[src/rtl/cpu_pkg.sv]
// Shared CPU constants and the multiply control state encoding.
package cpu_pkg;

  localparam int unsigned WORD_W  = 32;
  localparam int unsigned DWORD_W = 64;

  typedef enum logic {
    MUL_IDLE = 1'b0,
    MUL_CALC = 1'b1
  } mul_state_e;

endpackage

[src/rtl/mul_int.sv]
// Combinational unsigned 32x32 multiplier used by the EX-stage multiply unit.
// It is timed as a multicycle path, so the operands must be held stable.
module mul_int
  import cpu_pkg::*;
(
  input  logic [WORD_W-1:0]  a,
  input  logic [WORD_W-1:0]  b,
  output logic [DWORD_W-1:0] p
);

  assign p = DWORD_W'(a) * DWORD_W'(b);

endmodule

[src/rtl/mul_hilo_ctrl.sv]
// Sequencer around mul_int. It latches the operand magnitudes, waits out the
// settling window, then writes the sign-corrected product into HI/LO.
module mul_hilo_ctrl
  import cpu_pkg::*;
#(
  parameter int unsigned LATENCY = 4
) (
  input  logic              clk,
  input  logic              rst,
  input  logic              start,
  input  logic              is_signed,
  input  logic [WORD_W-1:0] op_a,
  input  logic [WORD_W-1:0] op_b,
  input  logic              mthi,
  input  logic              mtlo,
  input  logic [WORD_W-1:0] hi_wdata,
  input  logic [WORD_W-1:0] lo_wdata,
  output logic              busy,
  output logic              done,
  output logic [WORD_W-1:0] hi,
  output logic [WORD_W-1:0] lo
);

  localparam int unsigned CNT_W = $clog2(LATENCY);

  mul_state_e         state_q, state_d;
  logic [CNT_W-1:0]   cnt_q;
  logic [WORD_W-1:0]  mag_a_q, mag_b_q;
  logic               neg_q;
  logic               done_q;
  logic [WORD_W-1:0]  hi_q, lo_q;
  logic               accept, finish;
  logic [DWORD_W-1:0] prod;
  logic [DWORD_W-1:0] result;

  mul_int u_mul_int (
    .a (mag_a_q),
    .b (mag_b_q),
    .p (prod)
  );

  // Negation wraps modulo 2^64, so a zero product stays zero.
  assign result = neg_q ? (~prod + DWORD_W'(1)) : prod;

  always_ff @(posedge clk) begin
    if (rst) state_q <= MUL_IDLE;
    else     state_q <= state_d;
  end

  always_comb begin
    state_d = state_q;
    accept  = 1'b0;
    finish  = 1'b0;
    unique case (state_q)
      MUL_IDLE: begin
        if (start) begin
          accept  = 1'b1;
          state_d = MUL_CALC;
        end
      end
      MUL_CALC: begin
        if (cnt_q == CNT_W'(1)) begin
          finish  = 1'b1;
          state_d = MUL_IDLE;
        end
      end
    endcase
  end

  always_ff @(posedge clk) begin
    if (rst) begin
      cnt_q   <= '0;
      mag_a_q <= '0;
      mag_b_q <= '0;
      neg_q   <= 1'b0;
      done_q  <= 1'b0;
      hi_q    <= '0;
      lo_q    <= '0;
    end else begin
      done_q <= finish;
      if (accept) begin
        // Two's-complement negate of 0x80000000 is itself, which is the
        // correct unsigned magnitude.
        mag_a_q <= (is_signed && op_a[WORD_W-1]) ? (~op_a + WORD_W'(1)) : op_a;
        mag_b_q <= (is_signed && op_b[WORD_W-1]) ? (~op_b + WORD_W'(1)) : op_b;
        neg_q   <= is_signed & (op_a[WORD_W-1] ^ op_b[WORD_W-1]);
        cnt_q   <= CNT_W'(LATENCY - 1);
      end else if (state_q == MUL_CALC) begin
        cnt_q <= cnt_q - CNT_W'(1);
      end
      if (finish) begin
        {hi_q, lo_q} <= result;
      end else if (state_q == MUL_IDLE) begin
        if (mthi) hi_q <= hi_wdata;
        if (mtlo) lo_q <= lo_wdata;
      end
    end
  end

  assign busy = (state_q == MUL_CALC);
  assign done = done_q;
  assign hi   = hi_q;
  assign lo   = lo_q;

endmodule

[config.mk]
export PLATFORM = asap7
export DESIGN_NAME = mul_hilo_ctrl
export DESIGN_NICKNAME = d
export VERILOG_FILES = /design/src/rtl/cpu_pkg.sv /design/src/rtl/mul_int.sv /design/src/rtl/mul_hilo_ctrl.sv
export SDC_FILE = /design/constraint.sdc
export NUM_CORES = 2
export LEC_CHECK = 0
export BUFFER_PORTS_ARGS = -buffer_cell BUFx2_ASAP7_75t_R
export CORE_MARGIN = 1.5
export CORE_UTILIZATION = 45
export CORNER = BC
export CTS_CLUSTER_DIAMETER = 40
export DETAILED_ROUTE_END_ITERATION = 12
export PLACE_DENSITY = 0.67
export SETUP_SLACK_MARGIN = 40.0
export SKIP_CTS_REPAIR_TIMING = 1
export SYNTH_ARGS = -nofsm -noshare
export SYNTH_HDL_FRONTEND = slang
export SYNTH_SLANG_ARGS = --single-unit
[constraint.sdc]
# times in ps, capacitances in fF
create_clock -name clk -period 2700 [get_ports clk]
set_input_delay 270 -clock clk [delete_from_list [all_inputs] [get_ports clk]]
set_output_delay 270 -clock clk [all_outputs]
set_load 1 [all_outputs]
==> impl_metrics.yaml <==
worst_setup_path:
  slowest_delay_ps: 74
  required_ps: 2754
  end_kind: "register"
  worstSetupPathType: "register to register"
  cp-startpoint: "mag_a_q[2]"
  cp_slowest_cell: "FAx1"
  arrival_ps: 1042
  timing.rr.start: "mag_a_q[2]"
  cp_max_fo: 29
  start_kind: "register"
timing:
  period_minus_slack_ps: 988
  hold_viol_final: 0
  min_period_over_period: 0.366
  worst_slack_ps: 1712
  max_freq_mhz: 1010
  setup_viol: 0
  slew_headroom: 0.0438
  setup_tns_ps: 0
  slew_violations: 0
  rsz0062_at_grt: "no"
  worst_pin_slew_ps: 306
  clock_skew_ps: 14.4
clocking:
  clkSinkCount: 133
  clkSlewWorstSetupHoldPaths_ps: 11
  cts_buffers: 17
  cts_tree: "built"
  root_buffer: "BUFx8"
  ctsHtreeMaxLevel: 4
  cts_max_path_buffers: 2
  clock_latency_ps: 70
final_layout:
  layout_commonest_cell: "INVx1"
  drive_gt1_frac: 0.220
  register_area_sq_um: 38.8
  fillers: 7107
  fin_nets: 6853
  final_cell_mix: "INVx1 (1693), NOR2x1 (1079), FAx1 (881)"
  antenna_cells: 0
  multiInputGateArea_sq_um: 480
  syn2layout_area_growth_pct: 2.29
yosys:
  yosys_warnings: 1
  syn-instance-count: 5895
  synth-compound-area-share: 0.104
  synth-xor-area-share: 0.107
  async_reset_ff_frac: 0
  synthAdderAreaFrac: 0.305
  syn_area_per_cell_sq_um: 0.105
  yosysSeqAreaShare: 0.0628
  synth_ff_type: "DFFHQNx1"
  ys_ff_latch: 133
  syn-num-nets: 6910
  syn_area_sq_um: 618
  synth_comb_area_leader: "adder cells"
  synth_cell_type_count: 46
  synthSimpleGateAreaFrac: 0.261
floorplan:
  ios: 200
  dieArea_sq_um: 1600
  start_util: 0.454
  die_x_um: 40.1
  rows: 136
  fp.coreArea_sq_um: 1360
  die_h_um: 40.1
routing:
  avgRoutedWirePerCell_um: 2.34
  vias: 44441
  via_per_inst: 7.18
  drt-initial-drc-count: 1189
  drc: 0
  ant_nets: 0
  finalWirelength_um: 14500
  dr.pass1.iters: 6
grt:
  grt_pass1_wl_um: 22900
  grt_overflow: 0
  grt_use_total: 0.110
  grt_pass1_vias: 42039
  grt_max_degree: 93
worst_hold_path:
  min_from: "cnt_q[0]"
  hold_path.class: "register to register"
power_and_ir_drop:
  vdd_drop_max_mv: 2.10
  leakagePower_nw: 446
  cellPowerDensity_nw_per_um2: 2670
status:
  status: "finished clean"
placement:
  dp_worst_setup_slack_ps: 1740
  io_buffers: 199
  post-dp-hpwl_um: 11600
  gp_congestion: 0.624
flow_run:
  maxCapViolations: 0
==> metrics by stage <==
step                      instances  hold WS, ps   util  area (sq um)  power (W)
final                          6192         50.9  0.465           632    0.00169
after CTS                      6192         51.0  0.465           632    0.00168
after detailed placement       6160         50.5  0.458           623    0.00156
after global routing           6192         52.0  0.465           632    0.00175
after global placement         6160         50.0  0.458           623    0.00156
after floorplan                5895         47.9      -           618    0.00141
==> power by group <==
| part | switching, W | leakage [nW] | internal (W) |
|---|---|---|---|
| combinational | 0.000823 | 417 | 0.000651 |
| clock | 0.0000475 | 7.34 | 0.0000674 |
| sequential | 0.0000102 | 21.5 | 0.0000855 |
==> metal layers <==
| layer | vias up | GRT usage | routed length, um |
|---|---|---|---|
| M2 | 25675 | 0.273 | 5030 |
| M5 | 4 | 0.00773 | 111 |
| M6 | 0 | 0 | 7 |
| M7 | - | 0 | 0 |
| M4 | 107 | 0.0394 | 2410 |
| M1 | 15127 | - | - |
| M3 | 3528 | 0.216 | 6930 |
==> cell usage after synthesis (4+ instances only) <==
cell      number  share of area
AND2x2        97          0.014
AND3x1       107          0.015
AND4x1        31         0.0051
AND5x1        18         0.0034
AND5x2         5         0.0024
AO211x2        8         0.0030
AO21x1       140          0.020
AO221x1       36         0.0085
AO22x1         5         0.0011
AO31x2         5         0.0019
AO32x1        21         0.0040
AOI211x1      15         0.0042
AOI21x1       34         0.0064
BUFx2        339          0.040
DFFHQNx1     133          0.063
FAx1         881           0.29
INVx1       1694           0.12
MAJx2         65          0.014
NAND2x1      175          0.025
NAND3x1        5         0.0013
NOR2x1      1079           0.15
NOR3x1         7         0.0018
OA211x2      138          0.026
OA21x2        96          0.016
OAI21x1       47         0.0089
OR2x2        153          0.022
OR3x1         99          0.014
OR4x1         26         0.0043
XNOR2x1        4         0.0011
XNOR2x2      220          0.057
XOR2x2       184          0.048
==> worst max-delay path, delay by kind of cell (launching register included) <==
kind                       cells  cell delay, ps
adders and majority gates      8             305
AOI/OAI and AO/OA              5              83
and+or+nand+nor                7             207
xor gates and xnor gates       3              86
DFF                            1              67
buffers and inverters          9             150
==> sequential cells by signal, indices dropped and copies added, names as in the netlist <==
signal and count:
busy 1, done 1, cnt_q 2, mag_a_q 32
neg_q 1, mag_b_q 32, hi 32, lo 32
==> cells by family after synthesis <==
family                     Yosys count
adders and majority gates          946
DFF                                133
and+or+nand+nor                   1806
xor gates and xnor gates           410
AOI/OAI and AO/OA                  561
buffers and inverters             2039
==> final cells by class <==
cell class | count | area share
clock buffers | 18 | 0.00909
repair buffers | 267 | 0.0325
flip-flops and latches | 133 | 0.0614
multi-input cells | 3723 | 0.759
inverters | 1696 | 0.117
well taps | 341 | 0.0157
clock inverters | 14 | 0.00480
==> final timing paths <==
path / cells past startpoint / end / slack [ps]
max: 32 / hi[29] / 1712
min: 2 / cnt_q[1] / 51
max reg2reg: 32 / hi[29] / 1712
min reg2reg: 2 / cnt_q[1] / 51
(Power assumes the default switching activity.)
